This design was run with a modified .lib file in place of the original IHP SG13G2 PDK's. Gate delays, capacitances and power were changed (see the excerpt below), so these are not the results of the original IHP SG13G2. The PDK's .lef, .gds and wire RC files are unchanged.

[src/rtl/serial_addsub_pkg.sv]
// rtl/serial_addsub_pkg.sv - shared types and constants for the bit-serial add/subtract sequencer
package serial_addsub_pkg;

  typedef enum logic [1:0] {
    IDLE = 2'd0,
    RUN  = 2'd1,
    DONE = 2'd2
  } state_t;

  localparam logic OP_ADD = 1'b0;
  localparam logic OP_SUB = 1'b1;

  localparam int DEFAULT_W = 8;

endpackage

[src/rtl/serial_fa_slice.sv]
// rtl/serial_fa_slice.sv - combinational 1-bit full-adder slice
module serial_fa_slice (
  input  logic x,
  input  logic y,
  input  logic c,
  output logic s,
  output logic co
);

  assign s  = x ^ y ^ c;
  assign co = (x & y) | (x & c) | (y & c);

endmodule

[src/rtl/serial_addsub_ctrl.sv]
// rtl/serial_addsub_ctrl.sv - bit-serial add/subtract sequencer driving one full-adder slice
// Optional: SERIAL_ADDSUB_OVF_EN enables the signed overflow output.
module serial_addsub_ctrl
  import serial_addsub_pkg::*;
#(
  parameter int W = DEFAULT_W
) (
  input  logic         clk,
  input  logic         rst_n,
  input  logic         start,
  input  logic         op_sub,
  input  logic [W-1:0] a_in,
  input  logic [W-1:0] b_in,
  input  logic         abort,
  output logic         busy,
  output logic         done,
  output logic [W-1:0] result,
  output logic         cout,
  output logic         ovf
);

  localparam int CW = (W > 1) ? $clog2(W) : 1;

  state_t state, state_next;
  logic load, step, finish;

  logic [W-1:0]  a_sr, b_sr, r_sr, r_next;
  logic [CW-1:0] cnt;
  logic          carry, sub_q;
  logic          slice_y, slice_s, slice_co;
  logic          last_bit;

  assign last_bit = (cnt == CW'(W - 1));
  // The subtrahend is inverted bit by bit; the +1 comes from the carry seed.
  assign slice_y  = b_sr[0] ^ sub_q;
  assign r_next   = {slice_s, r_sr[W-1:1]};

  serial_fa_slice u_slice (
    .x  (a_sr[0]),
    .y  (slice_y),
    .c  (carry),
    .s  (slice_s),
    .co (slice_co)
  );

  always_ff @(posedge clk or negedge rst_n) begin
    if (!rst_n) begin
      state <= IDLE;
    end else begin
      state <= state_next;
    end
  end

  always_comb begin
    state_next = state;
    load       = 1'b0;
    step       = 1'b0;
    finish     = 1'b0;
    case (state)
      IDLE: begin
        if (start) begin
          load       = 1'b1;
          state_next = RUN;
        end
      end
      RUN: begin
        if (abort) begin
          state_next = IDLE;
        end else begin
          step = 1'b1;
          if (last_bit) begin
            finish     = 1'b1;
            state_next = DONE;
          end
        end
      end
      DONE:    state_next = IDLE;
      default: state_next = IDLE;
    endcase
  end

`ifdef SERIAL_ADDSUB_OVF_EN
  logic ovf_q;
  assign ovf = ovf_q;
`else
  assign ovf = 1'b0;
`endif

  always_ff @(posedge clk or negedge rst_n) begin
    if (!rst_n) begin
      a_sr   <= '0;
      b_sr   <= '0;
      r_sr   <= '0;
      cnt    <= '0;
      carry  <= 1'b0;
      sub_q  <= 1'b0;
      result <= '0;
      cout   <= 1'b0;
`ifdef SERIAL_ADDSUB_OVF_EN
      ovf_q  <= 1'b0;
`endif
    end else if (load) begin
      a_sr  <= a_in;
      b_sr  <= b_in;
      r_sr  <= '0;
      cnt   <= '0;
      carry <= (op_sub == OP_SUB);
      sub_q <= (op_sub != OP_ADD);
    end else if (step) begin
      a_sr  <= a_sr >> 1;
      b_sr  <= b_sr >> 1;
      r_sr  <= r_next;
      cnt   <= cnt + CW'(1);
      carry <= slice_co;
      if (finish) begin
        result <= r_next;
        cout   <= slice_co;
`ifdef SERIAL_ADDSUB_OVF_EN
        // carry still holds the carry into the MSB on this edge
        ovf_q  <= carry ^ slice_co;
`endif
      end
    end
  end

  assign busy = (state != IDLE);
  assign done = (state == DONE);

endmodule
[config.mk]
export PLATFORM = ihp-sg13g2
export DESIGN_NAME = serial_addsub_ctrl
export DESIGN_NICKNAME = d
export VERILOG_FILES = /design/src/rtl/serial_addsub_pkg.sv /design/src/rtl/serial_fa_slice.sv /design/src/rtl/serial_addsub_ctrl.sv
export SDC_FILE = /design/constraint.sdc
export NUM_CORES = 1
export LEC_CHECK = 0
export BUFFER_PORTS_ARGS = -buffer_cell sg13g2_buf_2
export CAP_MARGIN = 40
export CORE_UTILIZATION = 55
export CTS_BUF_LIST = sg13g2_buf_4
export DETAILED_ROUTE_END_ITERATION = 8
export GPL_ROUTABILITY_DRIVEN = 0
export GPL_TIMING_DRIVEN = 0
export HOLD_SLACK_MARGIN = 0.12
export LIB_FILES = /design/modified/sg13g2_stdcell_typ_1p20V_25C.lib
export PLACE_DENSITY_LB_ADDON = 0.3
export RECOVER_POWER = 25
export SETUP_SLACK_MARGIN = 0.4
export SLEW_MARGIN = 0
export SYNTH_ARGS = -nofsm -noshare
export SYNTH_HDL_FRONTEND = slang
export SYNTH_SLANG_ARGS = --single-unit
[constraint.sdc]
create_clock -name clk -period 0.85 [get_ports clk]
set_input_delay 0 -clock clk [delete_from_list [all_inputs] [get_ports clk]]
set_output_delay 0 -clock clk [all_outputs]
set_load 0.01 [all_outputs]
[ihp-sg13g2_excerpts/config.mk]
# Excerpt of ihp-sg13g2/config.mk
# A value set with ?= is a default, which the design's own settings replace.
export DONT_USE_CELLS += \
sg13g2_lgcp_1 \
sg13g2_sighold \
sg13g2_slgcp_1 \
sg13g2_dfrbp_2
export MIN_ROUTING_LAYER    ?= Metal2
export MAX_ROUTING_LAYER    ?= Metal5
[ihp-sg13g2_excerpts/tech.lef]
# Excerpt of ihp-sg13g2/lef/sg13g2_tech.lef
LAYER Metal1
  TYPE ROUTING ;
  DIRECTION HORIZONTAL ;
  PITCH 0.42 ;
  WIDTH 0.16 ;
END Metal1
LAYER Metal2
  TYPE ROUTING ;
  DIRECTION VERTICAL ;
  PITCH 0.48 ;
  WIDTH 0.20 ;
END Metal2
LAYER Metal3
  TYPE ROUTING ;
  DIRECTION HORIZONTAL ;
  PITCH 0.42 ;
  WIDTH 0.20 ;
END Metal3
LAYER Metal4
  TYPE ROUTING ;
  DIRECTION VERTICAL ;
  PITCH 0.48 ;
  WIDTH 0.20 ;
END Metal4
LAYER Metal5
  TYPE ROUTING ;
  DIRECTION HORIZONTAL ;
  PITCH 0.42 ;
  WIDTH 0.20 ;
END Metal5
# Excerpt of ihp-sg13g2/lef/sg13g2_stdcell.lef
SITE CoreSite
  CLASS CORE ;
  SIZE 0.48 BY 3.78 ;
END CoreSite
[ihp-sg13g2_excerpts/setRC.tcl]
# Excerpt of ihp-sg13g2/setRC.tcl
# Resistance in kohm and capacitance in pF, per um of wire. Final timing uses extracted values instead.
set_layer_rc -layer Metal2 -resistance 2.53519E-03 -capacitance 1.69121E-04
set_layer_rc -layer Metal3 -resistance 1.54329E-03 -capacitance 1.82832E-04
set_layer_rc -layer Metal4 -resistance 6.31424E-04 -capacitance 1.66454E-04
set_layer_rc -layer Metal5 -resistance 6.84051E-04 -capacitance 8.57431E-05
set_wire_rc -signal -resistance 2.07259E-03 -capacitance 1.73072E-04
set_wire_rc -clock -resistance 2.48603E-03 -capacitance 1.44812E-04
[ihp-sg13g2_excerpts/modified/cells.lib]
/* modified .lib (not the original values) */
/* Excerpt of the modified library that the flow read. It holds, for a selection of cell families,
   the type with the most instances after synthesis of the first run. Some cells of the worst setup
   path after layout of the first run are included. Some of that path's arcs have their delay table,
   with only the index points near the path's slews and loads. Where several tables fit an arc's
   edges, the slowest sets its delay; tables that set no delay on this path are left out. The other
   tables are samples, cut to their first index points. Everything else is left out. */
/* /design/modified/sg13g2_stdcell_typ_1p20V_25C.lib (modified) */
library (sg13g2_stdcell_typ_1p20V_25C) {
  delay_model : table_lookup;
  capacitive_load_unit (1,pf);
  leakage_power_unit : "1pW";
  time_unit : "1ns";
  voltage_unit : "1V";
  input_threshold_pct_fall : 50;
  input_threshold_pct_rise : 50;
  nom_voltage : 1.2;
  output_threshold_pct_fall : 50;
  output_threshold_pct_rise : 50;
  slew_lower_threshold_pct_fall : 20;
  slew_lower_threshold_pct_rise : 20;
  slew_upper_threshold_pct_fall : 80;
  slew_upper_threshold_pct_rise : 80;
  power_lut_template (POWER_7x7ds1) {
    variable_1 : input_transition_time;
    variable_2 : total_output_net_capacitance;
  }
  lu_table_template (TIMING_DELAY_7x7ds1) {
    variable_1 : input_net_transition;
    variable_2 : total_output_net_capacitance;
  }
  power_lut_template (passive_POWER_7x1ds1) {
    variable_1 : input_transition_time;
  }
  cell (sg13g2_a22oi_1) {
    area : 10.8486;
    cell_leakage_power : 298.56;
    pin (Y) {
      direction : "output";
      function : "!((A1*A2)+(B1*B2))";
      timing () {
        related_pin : "A1";
        timing_sense : negative_unate;
        timing_type : combinational;
        cell_rise (TIMING_DELAY_7x7ds1) {
          index_1 ("0.0186, 0.0966, 0.174");
          index_2 ("0.001, 0.0234");
          values ( \
            "0.039475, 0.135452", \
            "0.0598804, 0.159765", \
            "0.0720149, 0.180003" \
          );
        }
      }
      internal_power () {
        related_pin : "B2";
        rise_power (POWER_7x7ds1) {
          index_1 ("0.0186, 0.0966");
          index_2 ("0.001, 0.0234");
          values ( \
            "0.00349304, 0.00382288", \
            "0.00313559, 0.00351766" \
          );
        }
      }
    }
    pin (A1) {
      direction : "input";
      capacitance : 0.00235874;
      rise_capacitance : 0.00234123;
      fall_capacitance : 0.00237625;
    }
    pin (A2) {
      direction : "input";
      capacitance : 0.00235272;
      rise_capacitance : 0.00239177;
      fall_capacitance : 0.00231369;
    }
    pin (B1) {
      direction : "input";
      capacitance : 0.00230878;
      rise_capacitance : 0.00241304;
      fall_capacitance : 0.00220453;
    }
    pin (B2) {
      direction : "input";
      capacitance : 0.0022917;
      rise_capacitance : 0.00233988;
      fall_capacitance : 0.00224352;
    }
  }
  cell (sg13g2_and4_1) {
    area : 14.5152;
    cell_leakage_power : 246.093;
    pin (X) {
      direction : "output";
      function : "(A*B*C*D)";
      timing () {
        related_pin : "A";
        timing_sense : positive_unate;
        timing_type : combinational;
        cell_rise (TIMING_DELAY_7x7ds1) {
          index_1 ("0.0186, 0.0966, 0.174");
          index_2 ("0.001, 0.0234, 0.039");
          values ( \
            "0.105818, 0.182885, 0.225263", \
            "0.13379, 0.211494, 0.253797", \
            "0.156635, 0.235192, 0.277777" \
          );
        }
      }
    }
    pin (A) {
      direction : "input";
      capacitance : 0.00165884;
      rise_capacitance : 0.00164948;
      fall_capacitance : 0.0016682;
    }
    pin (B) {
      direction : "input";
      capacitance : 0.00174705;
      rise_capacitance : 0.00177118;
      fall_capacitance : 0.00172292;
    }
    pin (C) {
      direction : "input";
      capacitance : 0.00174383;
      rise_capacitance : 0.00177448;
      fall_capacitance : 0.00171319;
    }
    pin (D) {
      direction : "input";
      capacitance : 0.0017494;
      rise_capacitance : 0.00178666;
      fall_capacitance : 0.00171214;
    }
  }
  cell (sg13g2_buf_1) {
    area : 7.2576;
    pin (X) {
      direction : "output";
      function : "A";
      timing () {
        related_pin : "A";
        timing_sense : positive_unate;
        timing_type : combinational;
        cell_fall (TIMING_DELAY_7x7ds1) {
          index_1 ("0.0186, 0.0966");
          index_2 ("0.001, 0.0234, 0.039");
          values ( \
            "0.0368888, 0.0755237, 0.0999418", \
            "0.0598369, 0.0994952, 0.123959" \
          );
        }
      }
    }
    pin (A) {
      direction : "input";
      capacitance : 0.00174281;
      rise_capacitance : 0.0017654;
      fall_capacitance : 0.00172022;
    }
  }
  cell (sg13g2_buf_2) {
    area : 9.072;
    cell_leakage_power : 442.97;
    pin (X) {
      direction : "output";
      function : "A";
    }
    pin (A) {
      direction : "input";
      capacitance : 0.00201683;
      rise_capacitance : 0.00205051;
      fall_capacitance : 0.00198315;
    }
  }
  cell (sg13g2_dfrbpq_1) {
    area : 48.9888;
    cell_leakage_power : 1051.66;
    pin (Q) {
      direction : "output";
      function : "IQ";
    }
    pin (CLK) {
      direction : "input";
      capacitance : 0.00213265;
      rise_capacitance : 0.0022864;
      fall_capacitance : 0.00195328;
      internal_power () {
        rise_power (passive_POWER_7x1ds1) {
          index_1 ("0.0186, 0.0966");
          values ( \
            "0.0154655, 0.0149247" \
          );
        }
      }
    }
    pin (D) {
      direction : "input";
      capacitance : 0.00109311;
      rise_capacitance : 0.00108534;
      fall_capacitance : 0.00110088;
    }
    pin (RESET_B) {
      direction : "input";
      capacitance : 0.00391673;
      rise_capacitance : 0.00392437;
      fall_capacitance : 0.00391035;
    }
    ff (IQ,IQN) {
      clear : "RESET_B'";
      clocked_on : "CLK";
      next_state : "D";
    }
  }
  cell (sg13g2_dfrbpq_2) {
    area : 50.8032;
    pin (Q) {
      direction : "output";
      function : "IQ";
      timing () {
        related_pin : "CLK";
        timing_sense : non_unate;
        timing_type : rising_edge;
        cell_rise (TIMING_DELAY_7x7ds1) {
          index_1 ("0.0186, 0.0966");
          index_2 ("0.001, 0.0468, 0.078");
          values ( \
            "0.179203, 0.255992, 0.3026", \
            "0.21938, 0.29616, 0.342733" \
          );
        }
      }
    }
    pin (CLK) {
      direction : "input";
      capacitance : 0.00213988;
      rise_capacitance : 0.00229388;
      fall_capacitance : 0.0019602;
    }
    pin (D) {
      direction : "input";
      capacitance : 0.00109593;
      rise_capacitance : 0.00108826;
      fall_capacitance : 0.00110359;
    }
    pin (RESET_B) {
      direction : "input";
      capacitance : 0.00395065;
      rise_capacitance : 0.00395863;
      fall_capacitance : 0.00394401;
    }
    ff (IQ,IQN) {
      clear : "RESET_B'";
      clocked_on : "CLK";
      next_state : "D";
    }
  }
  cell (sg13g2_inv_1) {
    area : 5.4432;
    cell_leakage_power : 81.9042;
    pin (Y) {
      direction : "output";
      function : "!(A)";
      timing () {
        related_pin : "A";
        timing_sense : negative_unate;
        timing_type : combinational;
        cell_rise (TIMING_DELAY_7x7ds1) {
          index_1 ("0.0186, 0.0966");
          index_2 ("0.001, 0.0234, 0.039");
          values ( \
            "0.0189195, 0.0781051, 0.117886", \
            "0.0366467, 0.117189, 0.158555" \
          );
        }
      }
    }
    pin (A) {
      direction : "input";
      capacitance : 0.0026954;
      rise_capacitance : 0.00274405;
      fall_capacitance : 0.00264677;
    }
  }
  cell (sg13g2_mux2_1) {
    area : 18.144;
    cell_leakage_power : 640.481;
    pin (X) {
      direction : "output";
      function : "(!S*A0)+(S*A1)";
      timing () {
        related_pin : "S";
        timing_sense : positive_unate;
        timing_type : combinational;
        when : "(!A0 * A1)";
        cell_fall (TIMING_DELAY_7x7ds1) {
          index_1 ("0.0186, 0.0966, 0.174");
          index_2 ("0.001, 0.0234, 0.039");
          values ( \
            "0.0952433, 0.153211, 0.184964", \
            "0.122074, 0.180242, 0.212321", \
            "0.141405, 0.200757, 0.233019" \
          );
        }
      }
      internal_power () {
        related_pin : "S";
        rise_power (POWER_7x7ds1) {
          index_1 ("0.0186, 0.0966, 0.174");
          index_2 ("0.001, 0.0234");
          values ( \
            "0.00962138, 0.0100248", \
            "0.00952456, 0.00990753", \
            "0.00949148, 0.00979941" \
          );
        }
      }
    }
    pin (A0) {
      direction : "input";
      capacitance : 0.00239127;
      rise_capacitance : 0.00242779;
      fall_capacitance : 0.00235475;
    }
    pin (A1) {
      direction : "input";
      capacitance : 0.00248076;
      rise_capacitance : 0.00251713;
      fall_capacitance : 0.0024444;
    }
    pin (S) {
      direction : "input";
      capacitance : 0.00434327;
      rise_capacitance : 0.00438307;
      fall_capacitance : 0.00430347;
    }
  }
  cell (sg13g2_nand2_1) {
    area : 7.2576;
    cell_leakage_power : 105.619;
    pin (Y) {
      direction : "output";
      function : "!(A*B)";
    }
    pin (A) {
      direction : "input";
      capacitance : 0.00202015;
      rise_capacitance : 0.00204935;
      fall_capacitance : 0.00199095;
    }
    pin (B) {
      direction : "input";
      capacitance : 0.00208468;
      rise_capacitance : 0.00216722;
      fall_capacitance : 0.00200214;
    }
  }
  cell (sg13g2_nand2_2) {
    area : 10.8864;
    pin (Y) {
      direction : "output";
      function : "!(A*B)";
      timing () {
        related_pin : "A";
        timing_sense : negative_unate;
        timing_type : combinational;
        cell_fall (TIMING_DELAY_7x7ds1) {
          index_1 ("0.0186, 0.0966");
          index_2 ("0.001, 0.0468, 0.078");
          values ( \
            "0.0188761, 0.0873712, 0.13259", \
            "0.0330917, 0.115522, 0.16129" \
          );
        }
      }
    }
    pin (A) {
      direction : "input";
      capacitance : 0.00391413;
      rise_capacitance : 0.00397895;
      fall_capacitance : 0.00384932;
    }
    pin (B) {
      direction : "input";
      capacitance : 0.00399919;
      rise_capacitance : 0.00416662;
      fall_capacitance : 0.00383176;
    }
  }
  cell (sg13g2_nor2_1) {
    area : 7.2576;
    cell_leakage_power : 125.214;
    pin (Y) {
      direction : "output";
      function : "!(A+B)";
    }
    pin (A) {
      direction : "input";
      capacitance : 0.00246295;
      rise_capacitance : 0.00243987;
      fall_capacitance : 0.00248604;
    }
    pin (B) {
      direction : "input";
      capacitance : 0.00236444;
      rise_capacitance : 0.00242414;
      fall_capacitance : 0.00230473;
    }
  }
  cell (sg13g2_nor2b_2) {
    area : 12.7008;
    pin (Y) {
      direction : "output";
      function : "!(A+!B_N)";
      timing () {
        related_pin : "B_N";
        timing_sense : positive_unate;
        timing_type : combinational;
        cell_rise (TIMING_DELAY_7x7ds1) {
          index_1 ("0.0186, 0.0966");
          index_2 ("0.001, 0.0468");
          values ( \
            "0.0730583, 0.199003", \
            "0.108423, 0.234478" \
          );
        }
      }
    }
    pin (A) {
      direction : "input";
      capacitance : 0.00459404;
      rise_capacitance : 0.00472066;
      fall_capacitance : 0.00446742;
    }
    pin (B_N) {
      direction : "input";
      capacitance : 0.00217118;
      rise_capacitance : 0.00220727;
      fall_capacitance : 0.0021351;
    }
  }
  cell (sg13g2_o21ai_1) {
    area : 9.072;
    cell_leakage_power : 234.284;
    pin (Y) {
      direction : "output";
      function : "!((A1+A2)*B1)";
      timing () {
        related_pin : "A1";
        timing_sense : negative_unate;
        timing_type : combinational;
        cell_rise (TIMING_DELAY_7x7ds1) {
          index_1 ("0.0186, 0.0966, 0.174");
          index_2 ("0.001, 0.0234");
          values ( \
            "0.0568153, 0.190083", \
            "0.0810461, 0.217627", \
            "0.0968014, 0.2412" \
          );
        }
      }
    }
    pin (A1) {
      direction : "input";
      capacitance : 0.0023938;
      rise_capacitance : 0.00245957;
      fall_capacitance : 0.00232803;
    }
    pin (A2) {
      direction : "input";
      capacitance : 0.00237183;
      rise_capacitance : 0.00250455;
      fall_capacitance : 0.0022391;
    }
    pin (B1) {
      direction : "input";
      capacitance : 0.00227884;
      rise_capacitance : 0.00234273;
      fall_capacitance : 0.00221494;
    }
  }
  cell (sg13g2_tielo) {
    area : 7.2576;
    cell_leakage_power : 91.3998;
    pin (L_LO) {
      direction : "output";
      function : "0";
    }
  }
  cell (sg13g2_xnor2_1) {
    area : 14.5152;
    cell_leakage_power : 317.47;
    pin (Y) {
      direction : "output";
      function : "!(A^B)";
      timing () {
        related_pin : "A";
        timing_sense : non_unate;
        timing_type : combinational;
        cell_rise (TIMING_DELAY_7x7ds1) {
          index_1 ("0.0186, 0.0966");
          index_2 ("0.001, 0.0234, 0.039");
          values ( \
            "0.0348135, 0.119306, 0.176862", \
            "0.0524402, 0.139893, 0.197683" \
          );
        }
      }
    }
    pin (A) {
      direction : "input";
      capacitance : 0.00505961;
      rise_capacitance : 0.00508948;
      fall_capacitance : 0.00502974;
    }
    pin (B) {
      direction : "input";
      capacitance : 0.00457948;
      rise_capacitance : 0.00459865;
      fall_capacitance : 0.00456031;
    }
  }
}
(results with the modified .lib)
# Yosys cells after proc, flatten, opt, wreduce, memory -nomap -nowiden
# Index checks and enable logic that the tools add are counted.
[op_classes] add_sub_neg=1 mul=0 n_div=0 magnitude_cmp=0 eq_ne=5 shifts=0 n_mux=21 n_bitwise=9 n_reduce_logical=5
[op_table] op="$mux W8" n=6
[op_table] op="$mux W1" n=9
[op_table] op="$mux W2" n=3
[op_table] op="$mux W3" n=2
[op_table] op="$pmux W2 S2" n=1
[op_table] op="$reduce_bool A2 Y1" n=2
[op_table] op="$add A3 B1 Y3 const B" n=1
[op_table] op="$and A1 B1 Y1" n=3
[op_table] op="$eq A3 B3 Y1 const B" n=1
[op_table] op="$ne A3 B3 Y1 const B" n=1
[op_table] op="$reduce_and A3 Y1" n=1
[op_table] op="$xor A1 B1 Y1" n=3
[op_table] op="$eq A2 B1 Y1 const B" n=1
[op_table] op="$eq A2 B2 Y1 const B" n=1
[op_table] op="$logic_not A2 Y1" n=1
[op_table] op="$ne A2 B2 Y1 const B" n=1
[op_table] op="$or A1 B1 Y1" n=2
[op_table] op="$reduce_and A2 Y1" n=1
[op_table] op="$not A1 Y1" n=1
[totals] regBits=40 latch_bits=0 mem_bits_rw=0 rom_bits=0 in_bits=21 out_inout_bits=12 elab_cells=50 memories=0

# Logic depth before layout (Yosys ltp)
# Gate-level depths: netlist of the first run.
[logic_depth] word_depth=6 depth_mapped=6 mapped_depth_nobuf=4

# By module
# A second synthesis of the first run with hierarchy kept.
[hier_totals] hier_cells=199 area_unflattened_um2=3499.0
[modules_own_cells] module="serial_addsub_ctrl" n_inst=1 cells_each=194 area_each_um2=3446.4 seq_area_each_um2=1910.6
[modules_own_cells] module="serial_fa_slice" n_inst=1 cells_each=5 area_each_um2=52.6 seq_area_each_um2=0.0

# Worst setup path after synthesis of the first run
# OpenSTA, ideal clock, no wires.
[synth_timing] path_type="reg2reg" from="register state[0]" to="register a_sr[5]" setup_ns=0.128 t_arrival_ns=0.584 t_required_ns=0.722 setup_slack_ns=0.137 stages_incl_launch_ff=6 path_buffers=2 period_less_slack_ns=0.713 path_cell_list="dfrbpq_1 > nor2_1 > and2_1 > buf_2 > buf_8 > mux2_1"
[synth_via] elab_chain_cells=3 elab_cells_between_ends=6 classes_between="eq/ne: 1; mux: 3; reduce/logical: 2"
[synth_rtl] item="from (decl)" line_no="serial_addsub_ctrl.sv:24" text="state_t state, state_next;"
[synth_rtl] item="from (signal assigned)" line_no="serial_addsub_ctrl.sv:50" text="state <= state_next;"
[synth_rtl] item="$eq A2 B1 Y1 or $logic_not A2 Y1 (tied branches)" line_no="serial_addsub_ctrl.sv:59" text="case (state)"
[synth_rtl] item="$mux W1" line_no="serial_addsub_ctrl.sv:59"
[synth_rtl] item="$reduce_bool A2 Y1 (no source line) or $mux W8 (tied branches)"
[synth_rtl] item="to (signal assigned)" line_no="serial_addsub_ctrl.sv:103" text="a_sr <= a_in;"
[synth_rtl] item="to (signal assigned)" line_no="serial_addsub_ctrl.sv:110" text="a_sr <= a_sr >> 1;"
[synth_rtl] item="to (decl)" line_no="serial_addsub_ctrl.sv:27" text="logic [W-1:0] a_sr, b_sr, r_sr, r_next;"
# Several ways; a longest one is shown, not always the timed one.
# A chain may end at the register's enable or synchronous reset.

# Final worst setup path of the first run
[layout_timing] from="register state[0]" to="register a_sr[3]"
# Same word-level chain as after synthesis.

# Cells and area after synthesis of the first run, for the excerpt's cell types
[synth_cell_usage] lib_cell="dfrbpq_1" n=39 total_area_um2=1910.6
[synth_cell_usage] lib_cell="inv_1" n=22 total_area_um2=119.8
[synth_cell_usage] lib_cell="a22oi_1" n=19 total_area_um2=206.1
[synth_cell_usage] lib_cell="mux2_1" n=16 total_area_um2=290.3
[synth_cell_usage] lib_cell="o21ai_1" n=12 total_area_um2=108.9
[synth_cell_usage] lib_cell="nor2_1" n=6 total_area_um2=43.5
[synth_cell_usage] lib_cell="buf_2" n=5 total_area_um2=45.4
[synth_cell_usage] lib_cell="xnor2_1" n=4 total_area_um2=58.1
[synth_cell_usage] lib_cell="nand2_1" n=4 total_area_um2=29.0
[synth_cell_usage] lib_cell="buf_1" n=2 total_area_um2=14.5
[synth_cell_usage] lib_cell="and4_1" n=1 total_area_um2=14.5
[synth_cell_usage] lib_cell="nor2b_2" n=1 total_area_um2=12.7
[synth_cell_usage] lib_cell="nand2_2" n=1 total_area_um2=10.9
[synth_cell_usage] lib_cell="tielo" n=1 total_area_um2=7.3
[synth_cell_usage] lib_cell="other types (12)" n=16 total_area_um2=192.3
[synth_cell_usage] lib_cell="total" n=149 total_area_um2=3063.8

# Slew, load and delay along the final worst setup path of the first run
# Loads are pin plus wire capacitance. Wire resistance can move a delay away from a plain table lookup.
[layout_path_start] path_type="reg2reg" launch_clk_at_ns=0.1397
[layout_path_arcs] lib_cell="dfrbpq_2" arc="CLK to Q" edges="rise to rise" input_wire_delay_ns=0.0000 in_slew_ns=0.0280 load_pF=0.0188 arc_delay_ns=0.2137 out_arrival_ns=0.3534
[layout_path_arcs] lib_cell="nor2b_2" arc="B_N to Y" edges="rise to rise" input_wire_delay_ns=0.0003 in_slew_ns=0.0541 load_pF=0.0154 arc_delay_ns=0.1288 out_arrival_ns=0.4824
[layout_path_arcs] lib_cell="nand2_2" arc="A to Y" edges="rise to fall" input_wire_delay_ns=0.0002 in_slew_ns=0.0736 load_pF=0.0192 arc_delay_ns=0.0599 out_arrival_ns=0.5425
[layout_path_arcs] lib_cell="buf_1" arc="A to X" edges="fall to fall" input_wire_delay_ns=0.0001 in_slew_ns=0.0505 load_pF=0.0065 arc_delay_ns=0.0559 out_arrival_ns=0.5984
[layout_path_arcs] lib_cell="buf_2" arc="A to X" edges="fall to fall" input_wire_delay_ns=0.0001 in_slew_ns=0.0212 load_pF=0.0122 arc_delay_ns=0.0540 out_arrival_ns=0.6525
[layout_path_arcs] lib_cell="mux2_1" arc="S to X" edges="fall to fall" input_wire_delay_ns=0.0002 in_slew_ns=0.0216 load_pF=0.0078 arc_delay_ns=0.1140 out_arrival_ns=0.7667
[layout_path_arcs] lib_cell="mux2_1" arc="A0 to X" edges="fall to fall" input_wire_delay_ns=0.0001 in_slew_ns=0.0419 load_pF=0.0068 arc_delay_ns=0.1107 out_arrival_ns=0.8775
[layout_path_end] t_arrival_ns=0.8776 t_required_ns=0.8623 setup_slack_ns=-0.0152

(results with the modified .lib)
==> results of run 1 <==
==> repair_timing <==
item | 4_1_cts | 5_1_grt
endpoints found under the setup margin | 41 | 41
setup buffers | 22 | 11
gates cloned | 0 | 0
endpoints found under the hold margin | 22 | 2
gates resized for setup | 32 | 7
pin swaps | 17 | 9
==> power by group <==
part	internal, mW	switching [mW]
clock network	0.489	0.399
registers	4.10	0.143
logic	0.593	0.387
total	5.18	0.929
==> cell type report <==
type | instances | area (um^2) | area share
multi-input cells | 79 | 967 | 0.216
repair buffers | 95 | 1150 | 0.256
clock buffers | 9 | 131 | 0.0292
tie cells | 1 | 7.26 | 0.00162
plain buffers | 8 | 142 | 0.0317
inverters | 22 | 120 | 0.0268
flip-flops and latches | 39 | 1920 | 0.429
clock inverters | 7 | 38.1 | 0.00852
==> metal layers <==
layer | share of wire | up-vias
Metal1 | - | 756
Metal2 | 0.51 | 754
Metal3 | 0.39 | 108
Metal4 | 0.096 | 2
Metal5 | 0.0044 | -
==> registers in the layout (all words and copies together) (netlist names) <==
register	cells
carry	1
r_sr	7
a_sr	8
sub_q	1
result	8
cout	1
b_sr	8
state	2
cnt	3
==> synthesized netlist by cell type (all sizes together) <==
| cell | instances |
|---|---|
| a21oi | 2 |
| nand2b | 3 |
| nor2 | 7 |
| nand2 | 5 |
| tielo | 1 |
| a21o | 1 |
| nor2b | 2 |
| and3 | 1 |
| dfrbpq | 39 |
| inv | 22 |
| and4 | 1 |
| xor2 | 2 |
| o21ai | 12 |
| mux2 | 16 |
| nor3 | 1 |
| xnor2 | 4 |
| a221oi | 1 |
| and2 | 1 |
| nand3 | 1 |
| a22oi | 19 |
| buf | 8 |
==> kinds of logic after synthesis <==
kind of cell / count (synthesis) / synth area share
buffers and inverters: 30 / 0.0663
AND/OR/NAND/NOR: 22 / 0.0669
XOR/XNOR: 6 / 0.0284
multiplexers: 16 / 0.0948
other: 1 / 0.00237
flip-flops: 39 / 0.624
AO/OA/AOI/OAI: 35 / 0.118
==> metrics by stage <==
stage | cell area (um^2) | power (mW) | TNS (ns) | hold WS (ns) | worst slack, ns
2_1_floorplan | 3140 | 4.66 | 0 | 0.0781 | 0.147
3_3_place_gp | 3420 | 4.81 | 0 | 0.130 | 0.0941
3_5_place_dp | 3510 | 4.88 | -0.267 | 0.143 | -0.0498
4_1_cts | 4330 | 5.95 | 0 | 0.0757 | 0.0786
5_1_grt | 4470 | 6.28 | -0.263 | 0.0793 | -0.0501
6_report | 4470 | 6.11 | -0.0211 | 0.0880 | -0.0153
==> tightest hold or removal path, delay by kind of cell <==
kind / cells / cell delay [ns]
buffers and inverters: 3 / 0.16
AND/OR/NAND/NOR: 1 / 0.04
==> placed cells by master (no fill, tap or decap), drive strengths merged <==
master and instances:
nor2b 2, nand3 1, and2 1, and4 1
tielo 1, a21o 1, dlygate4sd3 19, mux2 16
xnor2 4, dfrbpq 39, and3 1, a21oi 2
nand2b 3, o21ai 12, a22oi 19, a221oi 1
nor2 7, nand2 5, buf 93, inv 29
xor2 2, nor3 1
==> worst paths after layout <==
path / start / endpoint / slack [ns] / cells past startpoint
setup reg to reg: state[0]$_DFFE_PN0P_ / a_sr[3]$_DFFE_PN0P_ / -0.02 / 6
max in group asynchronous: rst_n / result[3]$_DFFE_PN0P_ / 0.45 / 3
hold / removal: abort / state[1]$_DFFE_PN0P_ / 0.09 / 4
min in group asynchronous: rst_n / sub_q$_DFFE_PN0P_ / 0.13 / 2
setup / recovery: state[0]$_DFFE_PN0P_ / a_sr[3]$_DFFE_PN0P_ / -0.02 / 6
hold reg to reg: result[7]$_DFFE_PN0P_ / result[7]$_DFFE_PN0P_ / 0.30 / 2
==> summary.log, run 1 <==
INFO  setup_path     worstPathBufferInverterCount=2
INFO  global_routing grt_remaining_overflow=0
INFO  setup_path     critical_path.startpoint_type=flip-flop
INFO  yosys          synth_seq_cells=39
INFO  yosys          syn_area=3060um^2
INFO  status         violated_checks=setup timing
INFO  global_routing gr-usage-metal4=0
INFO  timing         setup_violations=2
INFO  die            fp.dieW=110um
INFO  timing         post-route-worst-setup-slack=-0.0153ns
INFO  setup_path     timing.critical_path.fanout_max=4
INFO  place          dp_cells=192
INFO  routing        num_vias=1,620
INFO  layout         layout.nets=276
INFO  routing        wl_metal4=722um
INFO  timing         rsz0062_at_grt=true
INFO  layout         stdcell_count=260
INFO  die            initial_utilization=0.577
INFO  timing         finClkSkew=0.00874ns
INFO  global_routing grt_use_total=0.0819
INFO  die            io_pins=33
INFO  setup_path     path_cells=nor2b_2 -> nand2_2 -> buf_1 -> buf_2 -> mux2_1 -> mux2_1
INFO  power          p_leak=200nW
INFO  timing         maxClockFrequency=1160MHz
INFO  place          io_buffer_count=31
INFO  status         run_status=complete, but fails checks
INFO  global_routing number_of_antenna_violations_at_the_first_check_in_global_routing=0
INFO  layout         final.fill_count=160
INFO  setup_path     kind_of_cell_with_the_highest_combined_delay_on_the_critical_path=multiplexers
INFO  global_routing grt_pass1_wl=10,600um
INFO  clock_network  cts-root-to-sink-buffers=2
INFO  min_path       holdCritPathClass=in2reg
INFO  yosys          synth_top_cell_area_share=0.624
INFO  timing         report.final.slew_viol_count=0
INFO  clock_network  htree_num_levels=3
INFO  clock_network  clock-root-buffer=sg13g2_buf_4
INFO  yosys          synth_area_per_cell=20.6um^2
INFO  setup_path     worst_path_most_repeated_cell=sg13g2_mux2_1
INFO  routing        drc=0
INFO  clock_network  cts_inserted_buffers=9
INFO  setup_path     cp.required=0.86ns
INFO  routing        finalWirelength=7510um
INFO  routing        metal2Wirelength=3860um
INFO  clock_network  cts_hold_repair.buffers=19
INFO  routing        route.detailed.vias_per_inst=6.23
INFO  power          powerDensity=1370nW/um^2
INFO  place          post-dp-hpwl=4070um
INFO  routing        drt-pass1-iter-count=4
INFO  die            tap_cells=0
INFO  routing        drt-wirelength-per-cell=28.9um
INFO  yosys          postSynthNetCount=170
INFO  setup_path     worstPathArrival=0.88ns
INFO  power          ir_worst_vdd=30,200uV
INFO  global_routing gr-usage-metal3=0.113
INFO  yosys          synth.yosys.seq_area_share=0.624
INFO  run            timing.max_cap.violations=0
INFO  global_routing grt_max_degree=9
INFO  clock_network  cts.sink_count=39
INFO  yosys          ys_warnings=1
INFO  layout         areaGrowthSynthToFinish=45.9%
INFO  timing         worstMarginPinSlew=0.149ns
INFO  routing        drt-initial-drc-count=217
INFO  routing        drtAntennaViolNets=0
INFO  timing         final_period_minus_worst_setup_slack=0.865ns
INFO  yosys          postSynthCellCount=149
INFO  die            die_height=110um
INFO  yosys          synthDominantAreaCellType=sg13g2_dfrbpq_1
INFO  setup_path     crit_type=reg2reg
INFO  die            rows=19
INFO  layout         final_util=0.842
INFO  clock_network  cts_tree=done
INFO  clock_network  insertion_delay=0.15ns
INFO  clock_network  clk_pin_slew_worst_paths=0.03ns
INFO  global_routing number_of_global_route_vias_before_repair=1,604
INFO  timing         timing.final.hold_violations=0
INFO  yosys          ys_types=26
INFO  die            core=5310um^2
INFO  setup_path     critical_path.endpoint_type=flip-flop
INFO  layout         antenna_cells_inserted=0
INFO  global_routing layer_carrying_the_most_global_route_usage=Metal2
INFO  routing        wl_metal3=2900um
INFO  timing         relSlewSlack=0.940
INFO  global_routing metal2_usage=0.231
INFO  layout         drive_above_1_share=0.292
INFO  timing         fin_crit_sh=1.02
INFO  yosys          netlist_top_cells_area=sg13g2_dfrbpq_1, sg13g2_mux2_1, sg13g2_a22oi_1, sg13g2_inv_1, sg13g2_o21ai_1
INFO  timing         drv_fanout=0
INFO  die            floorplan.die_area=12,000um^2
INFO  setup_path     timing.critical_path.slowest_cell_delay=0.21ns
INFO  setup_path     cpMaxStageDelayCell=sg13g2_dfrbpq_2
No activity file was read; power rests on OpenSTA's default activity.
==> run 2: changes to the inputs <==
--- a/config.mk
+++ b/config.mk
@@ -20,4 +20,5 @@
 export SLEW_MARGIN = 0
 export SYNTH_ARGS = -nofsm -noshare
 export SYNTH_HDL_FRONTEND = slang
+export SYNTH_HIERARCHICAL = 1
 export SYNTH_SLANG_ARGS = --single-unit
(results with the modified .lib)
==> summary.log, run 2 <==
INFO  die            fp.dieW=115um [was 110 um]
INFO  setup_path     worstPathArrival=0.87ns [was 0.88 ns]
INFO  timing         maxClockFrequency=1170MHz [was 1160 MHz]
INFO  place          placement_cell_area=4030um^2 [was 3510 um^2]
INFO  routing        route.detailed.vias_per_inst=6.93 [was 6.23]
INFO  layout         final_util=0.901 [was 0.842]
INFO  min_path       holdCritPathClass=in2reg [unchanged]
INFO  routing        metal2Wirelength=5160um [was 3860 um]
INFO  status         run_status=complete, but fails checks [unchanged]
INFO  yosys          synth_area_per_cell=17.6um^2 [was 20.6 um^2]
INFO  power          share_seq_of_total_power=0.631 [was 0.694]
INFO  timing         final_period_minus_worst_setup_slack=0.858ns [was 0.865 ns]
INFO  timing         rsz0062_at_grt=true [unchanged]
INFO  layout         antenna_cells_inserted=0 [unchanged]
INFO  setup_path     critical_path.startpoint_type=flip-flop [unchanged]
INFO  clock_network  clock-root-buffer=sg13g2_buf_4 [unchanged]
INFO  global_routing grt_pass1_wl=13,200um [was 10,600 um]
INFO  die            core=5990um^2 [was 5310 um^2]
INFO  yosys          ys_warnings=4 [was 1]
INFO  run            timing.max_cap.violations=0 [unchanged]
INFO  timing         worstMarginPinSlew=0.161ns [was 0.149 ns]
INFO  die            rows=20 [was 19]
INFO  yosys          synthDominantAreaCellType=sg13g2_dfrbpq_1 [unchanged]
INFO  yosys          post-synth-top-count-cell=sg13g2_dfrbpq_1 [unchanged]
INFO  yosys          syn_area=3500um^2 [was 3060 um^2]
INFO  power          power_frac_clock=0.136 [was 0.145]
INFO  yosys          synth.yosys.seq_area_share=0.546 [was 0.624]
INFO  routing        wl_metal3=4240um [was 2900 um]
INFO  setup_path     critical_path.endpoint_type=flip-flop [unchanged]
INFO  clock_network  htree_num_levels=3 [unchanged]
INFO  setup_path     cp.required=0.86ns [about the same]
INFO  global_routing grt_max_degree=9 [unchanged]
INFO  yosys          synth_seq_cells=39 [unchanged]
INFO  routing        finalWirelength=10,700um [was 7510 um]
INFO  layout         areaGrowthSynthToFinish=54.1% [was 45.9%]
INFO  clock_network  cts_inserted_buffers=9 [unchanged]
INFO  timing         report.final.slew_viol_count=0 [unchanged]
INFO  timing         tns=-0.00775ns [was -0.0211 ns]
INFO  yosys          synth.cells.most_frequent=sg13g2_dfrbpq_1, sg13g2_a22oi_1, sg13g2_o21ai_1, sg13g2_inv_1, sg13g2_nor2b_1 [was sg13g2_dfrbpq_1, sg13g2_inv_1, sg13g2_a22oi_1, sg13g2_mux2_1, sg13g2_o21ai_1]
INFO  place          post-dp-hpwl=5000um [was 4070 um]
INFO  power          ir_worst_vdd=10,200uV [was 30,200 uV]
INFO  power          report.power.total=6.53mW [was 6.11 mW]
INFO  global_routing grt_use_total=0.0927 [was 0.0819]
INFO  clock_network  cts-root-to-sink-buffers=2 [unchanged]
INFO  layout         layout.nets=339 [was 276]
INFO  routing        wl_metal4=1300um [was 722 um]
INFO  timing         finClkSkew=0.0100ns [was 0.00874 ns]
INFO  yosys          postSynthNetCount=220 [was 170]
INFO  clock_network  cts_tree=done [unchanged]
INFO  place          pre_cts_ws=-0.0765ns [was -0.0498 ns]
INFO  routing        drtAntennaViolNets=0 [unchanged]
INFO  die            initial_utilization=0.585 [was 0.577]
INFO  yosys          netlist_top_cells_area=sg13g2_dfrbpq_1, sg13g2_a22oi_1, sg13g2_o21ai_1, sg13g2_mux2_1, sg13g2_nor2b_1 [was sg13g2_dfrbpq_1, sg13g2_mux2_1, sg13g2_a22oi_1, sg13g2_inv_1, sg13g2_o21ai_1]
INFO  timing         timing.final.hold_violations=0 [unchanged]
INFO  timing         relSlewSlack=0.936 [was 0.940]
INFO  routing        num_vias=2,230 [was 1,620]
INFO  power          net-switching-power=1.10mW [was 0.929 mW]
INFO  layout         layout_top_registers=a_sr x8, b_sr x8, result x8 [unchanged]
INFO  routing        drt-initial-drc-count=277 [was 217]
INFO  power          cellInternalPower=5.43mW [was 5.18 mW]
INFO  timing         post-route-worst-setup-slack=-0.00775ns [was -0.0153 ns]
INFO  layout         drive_above_1_share=0.298 [was 0.292]
INFO  routing        drc=0 [unchanged]
INFO  clock_network  clk_pin_slew_worst_paths=0.04ns [was 0.03 ns]
INFO  setup_path     timing.critical_path.fanout_max=7 [was 4]
INFO  status         violated_checks=setup timing [unchanged]
INFO  layout         final.fill_count=157 [was 160]
INFO  die            tap_cells=0 [unchanged]
INFO  yosys          ys_types=26 [unchanged]
INFO  global_routing grt_remaining_overflow=0 [unchanged]
INFO  power          powerDensity=1210nW/um^2 [was 1370 nW/um^2]
INFO  layout         design_area=5390um^2 [was 4470 um^2]
INFO  yosys          synth_top_cell_area_share=0.546 [was 0.624]
INFO  global_routing number_of_global_route_vias_before_repair=2,014 [was 1,604]
INFO  die            floorplan.die_area=13,200um^2 [was 12,000 um^2]
INFO  die            io_pins=33 [unchanged]
INFO  timing         fin_crit_sh=1.01 [was 1.02]
INFO  die            die_height=115um [was 110 um]
INFO  yosys          postSynthCellCount=199 [was 149]
INFO  routing        drt-pass1-iter-count=5 [was 4]
INFO  clock_network  cts.sink_count=39 [unchanged]
INFO  layout         most_common_cell_after_layout_fill_and_taps_aside=sg13g2_buf_2 [unchanged]
INFO  layout         highest_count_cells_in_the_layout_ignoring_fill_and_taps=sg13g2_buf_2, sg13g2_buf_1, sg13g2_dfrbpq_1, sg13g2_a22oi_1, sg13g2_o21ai_1 [was sg13g2_buf_2, sg13g2_dfrbpq_1, sg13g2_buf_1, sg13g2_inv_1]
INFO  power          p_leak=220nW [was 200 nW]
INFO  timing         setup_violations=1 [was 2]
INFO  clock_network  insertion_delay=0.14ns [was 0.15 ns]
INFO  power          p_comb_frac=0.232 [was 0.160]
INFO  routing        drt-wirelength-per-cell=33.4um [was 28.9 um]
INFO  yosys          dominantRegCellSynth=sg13g2_dfrbpq_1 [unchanged]
INFO  timing         drv_fanout=0 [unchanged]
INFO  global_routing number_of_antenna_violations_at_the_first_check_in_global_routing=0 [unchanged]
INFO  power          power_switching_share=0.168 [was 0.152]
INFO  setup_path     crit_type=reg2reg [unchanged]
INFO  place          io_buffer_count=31 [unchanged]
run 2: cell types whose count changed after synthesis, sizes merged, moves of 4 or more:
cell	change
mux2	-4
o21ai	+13
nand2	-5
buf	+11
a22oi	+7
nor2b	+13
a21oi	+9
nand3	+8
run 2: per-layer routing:
layer   track usage  vias to the layer above  share of wire
Metal5            0                        -         0.0046
Metal4      0.00442                        8           0.12
Metal3        0.127                      198           0.39
Metal2        0.256                     1053           0.48
Metal1            -                      971              -
run 2: final timing paths:
check                                      from  slack [ns]                   to  cells past startpoint
setup / recovery           state[1]$_DFFE_PN0P_      -0.008    carry$_DFFE_PN0P_                      9
hold / removal                            start        0.12  b_sr[0]$_DFFE_PN0P_                      3
setup reg to reg           state[1]$_DFFE_PN0P_      -0.008    carry$_DFFE_PN0P_                      9
hold reg to reg             a_sr[5]$_DFFE_PN0P_        0.30  a_sr[5]$_DFFE_PN0P_                      2
max in group asynchronous                 rst_n        0.39  r_sr[2]$_DFFE_PN0P_                      4
min in group asynchronous                 rst_n        0.25   cnt[0]$_DFFE_PN0P_                      3
run 2: metrics by stage:
stage,cells,hold slack [ns]
floorplan,199,0.0837
global placement,230,0.132
detailed placement,252,0.134
CTS,311,0.0722
global route,322,0.115
finish,322,0.123
run 2: cells by family (layout without fill, tap and decap cells):
family / count (synthesis) / after routing / share of synthesized area
AOI/OAI and AO/OA: 65 / 65 / 0.186
xor gates and xnor gates: 3 / 3 / 0.0124
buffers and inverters: 38 / 161 / 0.0742
DFF: 39 / 39 / 0.546
muxes: 12 / 12 / 0.0622
other: 1 / 1 / 0.00207
and+or+nand+nor: 41 / 41 / 0.117
run 2: what timing repair did:
item / in CTS / in global routing
hold buffers: 17 / 1
setup endpoints to repair: 41 / 57
hold endpoints to repair: 22 / 2
cloned: 0 / 0
pin swaps: 14 / 19
gates resized for setup: 52 / 29
setup buffers: 27 / 10
run 2: area by class of cell:
class / instances / area, um^2 / area share
flip-flops and latches: 39 / 1920 / 0.356
repair buffers: 108 / 1460 / 0.271
multi-input cells: 121 / 1370 / 0.254
plain buffers: 19 / 354 / 0.0656
clock buffers: 9 / 131 / 0.0242
inverters: 19 / 116 / 0.0215
clock inverters: 6 / 32.7 / 0.00606
tie cells: 1 / 7.26 / 0.00135
run 2: power by group through the flow:
stage               registers (mW)  clock network, mW  logic (mW)
floorplan                     4.07                  0       0.546
global placement              4.10                  0       0.699
detailed placement            4.11                  0       0.761
CTS                           4.08              0.866        1.13
global route                  4.14              0.966        1.60
finish                        4.12              0.890        1.52
run 2: critical path: stages (launching register included):
cell	delay (ns)
sg13g2_dfrbpq_2	0.20
sg13g2_nand2b_1	0.08
sg13g2_buf_8	0.06
sg13g2_buf_16	0.05
sg13g2_buf_16	0.05
sg13g2_buf_16	0.05
sg13g2_buf_16	0.05
sg13g2_buf_1	0.05
sg13g2_o21ai_1	0.10
sg13g2_a22oi_1	0.07
==> run 3: changes to the inputs <==
--- a/config.mk
+++ b/config.mk
@@ -5,6 +5,7 @@
 export SDC_FILE = /design/constraint.sdc
 export NUM_CORES = 1
 export LEC_CHECK = 0
+export ABC_AREA = 1
 export BUFFER_PORTS_ARGS = -buffer_cell sg13g2_buf_2
 export CAP_MARGIN = 40
 export CORE_UTILIZATION = 55
(results with the modified .lib)
==> summary.log, run 3 <==
INFO  status         run_status=finished clean [was complete, but fails checks]
INFO  layout         layout.nets=362 [was 339]
INFO  yosys          synth_area_per_cell=14.9um^2 [was 17.6 um^2]
INFO  layout         drive_above_1_share=0.367 [was 0.298]
INFO  power          p_leak=210nW [was 220 nW]
INFO  layout         layout_top_registers=a_sr x8, b_sr x8, result x8 [unchanged]
INFO  setup_path     critical_path.startpoint_type=flip-flop [unchanged]
INFO  layout         areaGrowthSynthToFinish=50.1% [was 54.1%]
INFO  clock_network  cts-root-to-sink-buffers=2 [unchanged]
INFO  clock_network  cts.sink_count=39 [unchanged]
INFO  global_routing grt_use_total=0.0909 [was 0.0927]
INFO  timing         report.final.slew_viol_count=0 [unchanged]
INFO  routing        maxUsedRoutingLayer=Metal5 [unchanged]
INFO  yosys          synth.cells.most_frequent=sg13g2_nand2_1, sg13g2_dfrbpq_1, sg13g2_inv_1, sg13g2_nand2b_1 [was sg13g2_dfrbpq_1, sg13g2_a22oi_1, sg13g2_o21ai_1, sg13g2_inv_1, sg13g2_nor2b_1]
INFO  yosys          post-synth-top-count-cell=sg13g2_nand2_1 [was sg13g2_dfrbpq_1]
INFO  timing         final_period_minus_worst_setup_slack=0.829ns [was 0.858 ns]
INFO  power          ir_worst_vdd=21,300uV [was 10,200 uV]
INFO  setup_path     critical_path.endpoint_type=flip-flop [unchanged]
INFO  clock_network  insertion_delay=0.14ns [about the same]
INFO  yosys          postSynthCellCount=232 [was 199]
INFO  timing         worstMarginPinSlew=0.162ns [was 0.161 ns]
INFO  setup_path     reg2regPathDepth=9 [unchanged]
INFO  routing        wl_metal3=3900um [was 4240 um]
INFO  die            die_height=114um [was 115 um]
INFO  setup_path     worstPathBufferInverterCount=4 [was 6]
INFO  routing        drtAntennaViolNets=0 [unchanged]
INFO  routing        wl_metal4=1000um [was 1300 um]
INFO  setup_path     critical_path_depth=9 [unchanged]
INFO  place          post-dp-hpwl=4620um [was 5000 um]
INFO  layout         antenna_cells_inserted=0 [unchanged]
INFO  setup_path     cp.required=0.88ns [was 0.86 ns]
INFO  clock_network  htree_num_levels=3 [unchanged]
INFO  place          dp_cells=280 [was 252]
INFO  yosys          ys_types=20 [was 26]
INFO  timing         drv_fanout=0 [unchanged]
INFO  routing        drt-pass1-iter-count=4 [was 5]
INFO  run            timing.max_cap.violations=0 [unchanged]
INFO  yosys          synth_seq_cells=39 [unchanged]
INFO  setup_path     crit_type=reg2reg [unchanged]
INFO  layout         highest_count_cells_in_the_layout_ignoring_fill_and_taps=sg13g2_nand2_1, sg13g2_nand2_2, sg13g2_buf_2, sg13g2_dfrbpq_1, sg13g2_buf_1 [was sg13g2_buf_2, sg13g2_buf_1, sg13g2_dfrbpq_1, sg13g2_a22oi_1, sg13g2_o21ai_1]
INFO  layout         multiInputGateArea=1450um^2 [was 1370 um^2]
INFO  routing        drc=0 [unchanged]
INFO  setup_path     r2r_end=carry$_DFFE_PN0P_ [unchanged]
INFO  timing         relSlewSlack=0.936 [about the same]
INFO  layout         most_common_cell_after_layout_fill_and_taps_aside=sg13g2_nand2_1 [was sg13g2_buf_2]
INFO  yosys          dominantRegCellSynth=sg13g2_dfrbpq_1 [unchanged]
INFO  global_routing grt_pass1_wl=12,800um [was 13,200 um]
INFO  yosys          synthDominantAreaCellType=sg13g2_dfrbpq_1 [unchanged]
INFO  min_path       holdCritPathClass=in2async [was in2reg]
INFO  setup_path     cpMaxStageDelayCell=sg13g2_dfrbpq_2 [unchanged]
INFO  setup_path     end_point_of_the_critical_path=carry$_DFFE_PN0P_ [unchanged]
INFO  die            fp.dieW=114um [was 115 um]
INFO  layout         register_area=1920um^2 [about the same]
INFO  yosys          syn_area=3470um^2 [was 3500 um^2]
INFO  setup_path     r2r_setup_slack=0.02ns [was -0.008 ns]
INFO  timing         maxClockFrequency=1210MHz [was 1170 MHz]
INFO  setup_path     critPathLaunch=state[1]$_DFFE_PN0P_ [unchanged]
INFO  routing        drt-initial-drc-count=304 [was 277]
INFO  yosys          synth_top_cell_area_share=0.551 [was 0.546]
INFO  setup_path     timing.critical_path.slowest_cell_delay=0.22ns [was 0.20 ns]
INFO  setup_path     kind_of_cell_with_the_highest_combined_delay_on_the_critical_path=simple AND/OR/NAND/NOR gates [was buffers and inverters]
INFO  routing        route.detailed.vias_per_inst=6.18 [was 6.93]
INFO  setup_path     timing.critical_path.fanout_max=4 [was 7]
INFO  routing        finalWirelength=10,200um [was 10,700 um]
INFO  die            core=5950um^2 [was 5990 um^2]
INFO  place          io_buffer_count=31 [unchanged]
INFO  global_routing grt_max_degree=9 [unchanged]
INFO  clock_network  cts_inserted_buffers=9 [unchanged]
INFO  clock_network  clk_pin_slew_worst_paths=0.03ns [was 0.04 ns]
INFO  global_routing number_of_antenna_violations_at_the_first_check_in_global_routing=0 [unchanged]
INFO  die            tap_cells=0 [unchanged]
INFO  yosys          postSynthNetCount=253 [was 220]
INFO  setup_path     worstPathArrival=0.85ns [was 0.87 ns]
INFO  timing         finClkSkew=0.00586ns [was 0.0100 ns]
INFO  layout         final.fill_count=165 [was 157]
INFO  die            floorplan.die_area=13,100um^2 [was 13,200 um^2]
INFO  die            rows=20 [unchanged]
INFO  place          placement_cell_area=3880um^2 [was 4030 um^2]
INFO  setup_path     path_cells=nor2_2 -> buf_1 -> buf_1 -> buf_2 -> buf_8 -> nand3_1 -> nand2_1 -> nand2_2 -> nand2_2 [was nand2b_1 -> buf_8 -> buf_16 -> buf_16 -> buf_16 -> buf_16 -> buf_1 -> o21ai_1 -> a22oi_1]
INFO  die            initial_utilization=0.582 [was 0.585]
INFO  layout         design_area=5200um^2 [was 5390 um^2]
INFO  timing         fin_crit_sh=0.975 [was 1.01]
INFO  layout         final_util=0.874 [was 0.901]
INFO  timing         timing.final.hold_violations=0 [unchanged]
INFO  setup_path     worst_r2r_startpoint=state[1]$_DFFE_PN0P_ [unchanged]
INFO  power          powerDensity=1290nW/um^2 [was 1210 nW/um^2]
INFO  yosys          synth.yosys.seq_area_share=0.551 [was 0.546]
INFO  die            io_pins=33 [unchanged]
INFO  routing        drt-wirelength-per-cell=29.4um [was 33.4 um]
INFO  global_routing grt_remaining_overflow=0 [unchanged]
INFO  routing        num_vias=2,137 [was 2,230]
INFO  timing         rsz0062_at_grt=true [unchanged]
INFO  global_routing number_of_global_route_vias_before_repair=1,993 [was 2,014]
INFO  yosys          netlist_top_cells_area=sg13g2_dfrbpq_1, sg13g2_nand2_1, sg13g2_nand4_1, sg13g2_nand2b_1, sg13g2_nand3_1 [was sg13g2_dfrbpq_1, sg13g2_a22oi_1, sg13g2_o21ai_1, sg13g2_mux2_1, sg13g2_nor2b_1]
INFO  clock_network  clock-root-buffer=sg13g2_buf_4 [unchanged]
INFO  clock_network  cts_tree=done [unchanged]
INFO  routing        metal2Wirelength=5230um [was 5160 um]
INFO  timing         setup_violations=0 [was 1]
INFO  layout         stdcell_count=346 [was 322]
INFO  yosys          ys_warnings=4 [unchanged]
run 3: logic make-up after synthesis:
family                 count (synthesis)  share of synthesized area
flip-flops                            39                      0.551
AO/OA/AOI/OAI                         12                     0.0314
AND/OR/NAND/NOR                      145                      0.334
buffers and inverters                 32                     0.0691
other                                  1                    0.00209
XOR/XNOR                               3                     0.0126
run 3: layer usage:
layer   vias to the layer above  GRT usage
Metal1                      974          -
Metal4                        4    0.00552
Metal2                     1010      0.243
Metal5                        -          0
Metal3                      149      0.129
run 3: how the worst min path moves through the flow:
stage / endpoint / slack, ns / cells after the start
floorplan: a_sr[7]$_DFFE_PN0P_ / 0.08 / 2
global placement: b_sr[7]$_DFFE_PN0P_ / 0.13 / 3
detailed placement: b_sr[7]$_DFFE_PN0P_ / 0.13 / 3
CTS: b_sr[1]$_DFFE_PN0P_ / 0.11 / 7
global route: b_sr[4]$_DFFE_PN0P_ / 0.15 / 2
finish: b_sr[4]$_DFFE_PN0P_ / 0.15 / 2
run 3: repair_timing:
| action | CTS | global route |
|---|---|---|
| hold endpoints to repair | 19 | 0 |
| setup endpoints to repair | 41 | 41 |
| hold buffers | 18 | 0 |
| setup buffers | 25 | 7 |
| gates resized for setup | 68 | 41 |
| pin swaps | 8 | 12 |
| cloned | 0 | 0 |
run 3: through the flow:
| stage | setup slack, ns | TNS [ns] | total power [mW] | hold slack (ns) |
|---|---|---|---|---|
| 2_1_floorplan | 0.239 | 0 | 4.87 | 0.0812 |
| 3_3_place_gp | 0.124 | 0 | 5.06 | 0.129 |
| 3_5_place_dp | -0.0264 | -0.113 | 5.13 | 0.131 |
| 4_1_cts | 0.147 | 0 | 6.28 | 0.108 |
| 5_1_grt | -0.00882 | -0.0150 | 6.91 | 0.152 |
| 6_report | 0.0213 | 0 | 6.73 | 0.154 |
run 3: layout make-up:
class                      instances  share of cell area
buffer                             9              0.0262
clock inverter                     7             0.00733
sequential                        39               0.369
tie                                1             0.00140
inverter                          23              0.0328
multi-input combinational        160               0.279
timing repair buffer              98               0.260
clock buffer                       9              0.0251
run 3: power breakdown:
part	internal [mW]	total (mW)	switching [mW]
combinational	0.833	1.43	0.598
clock	0.490	0.915	0.425
sequential	4.19	4.38	0.194
total	5.51	6.73	1.22
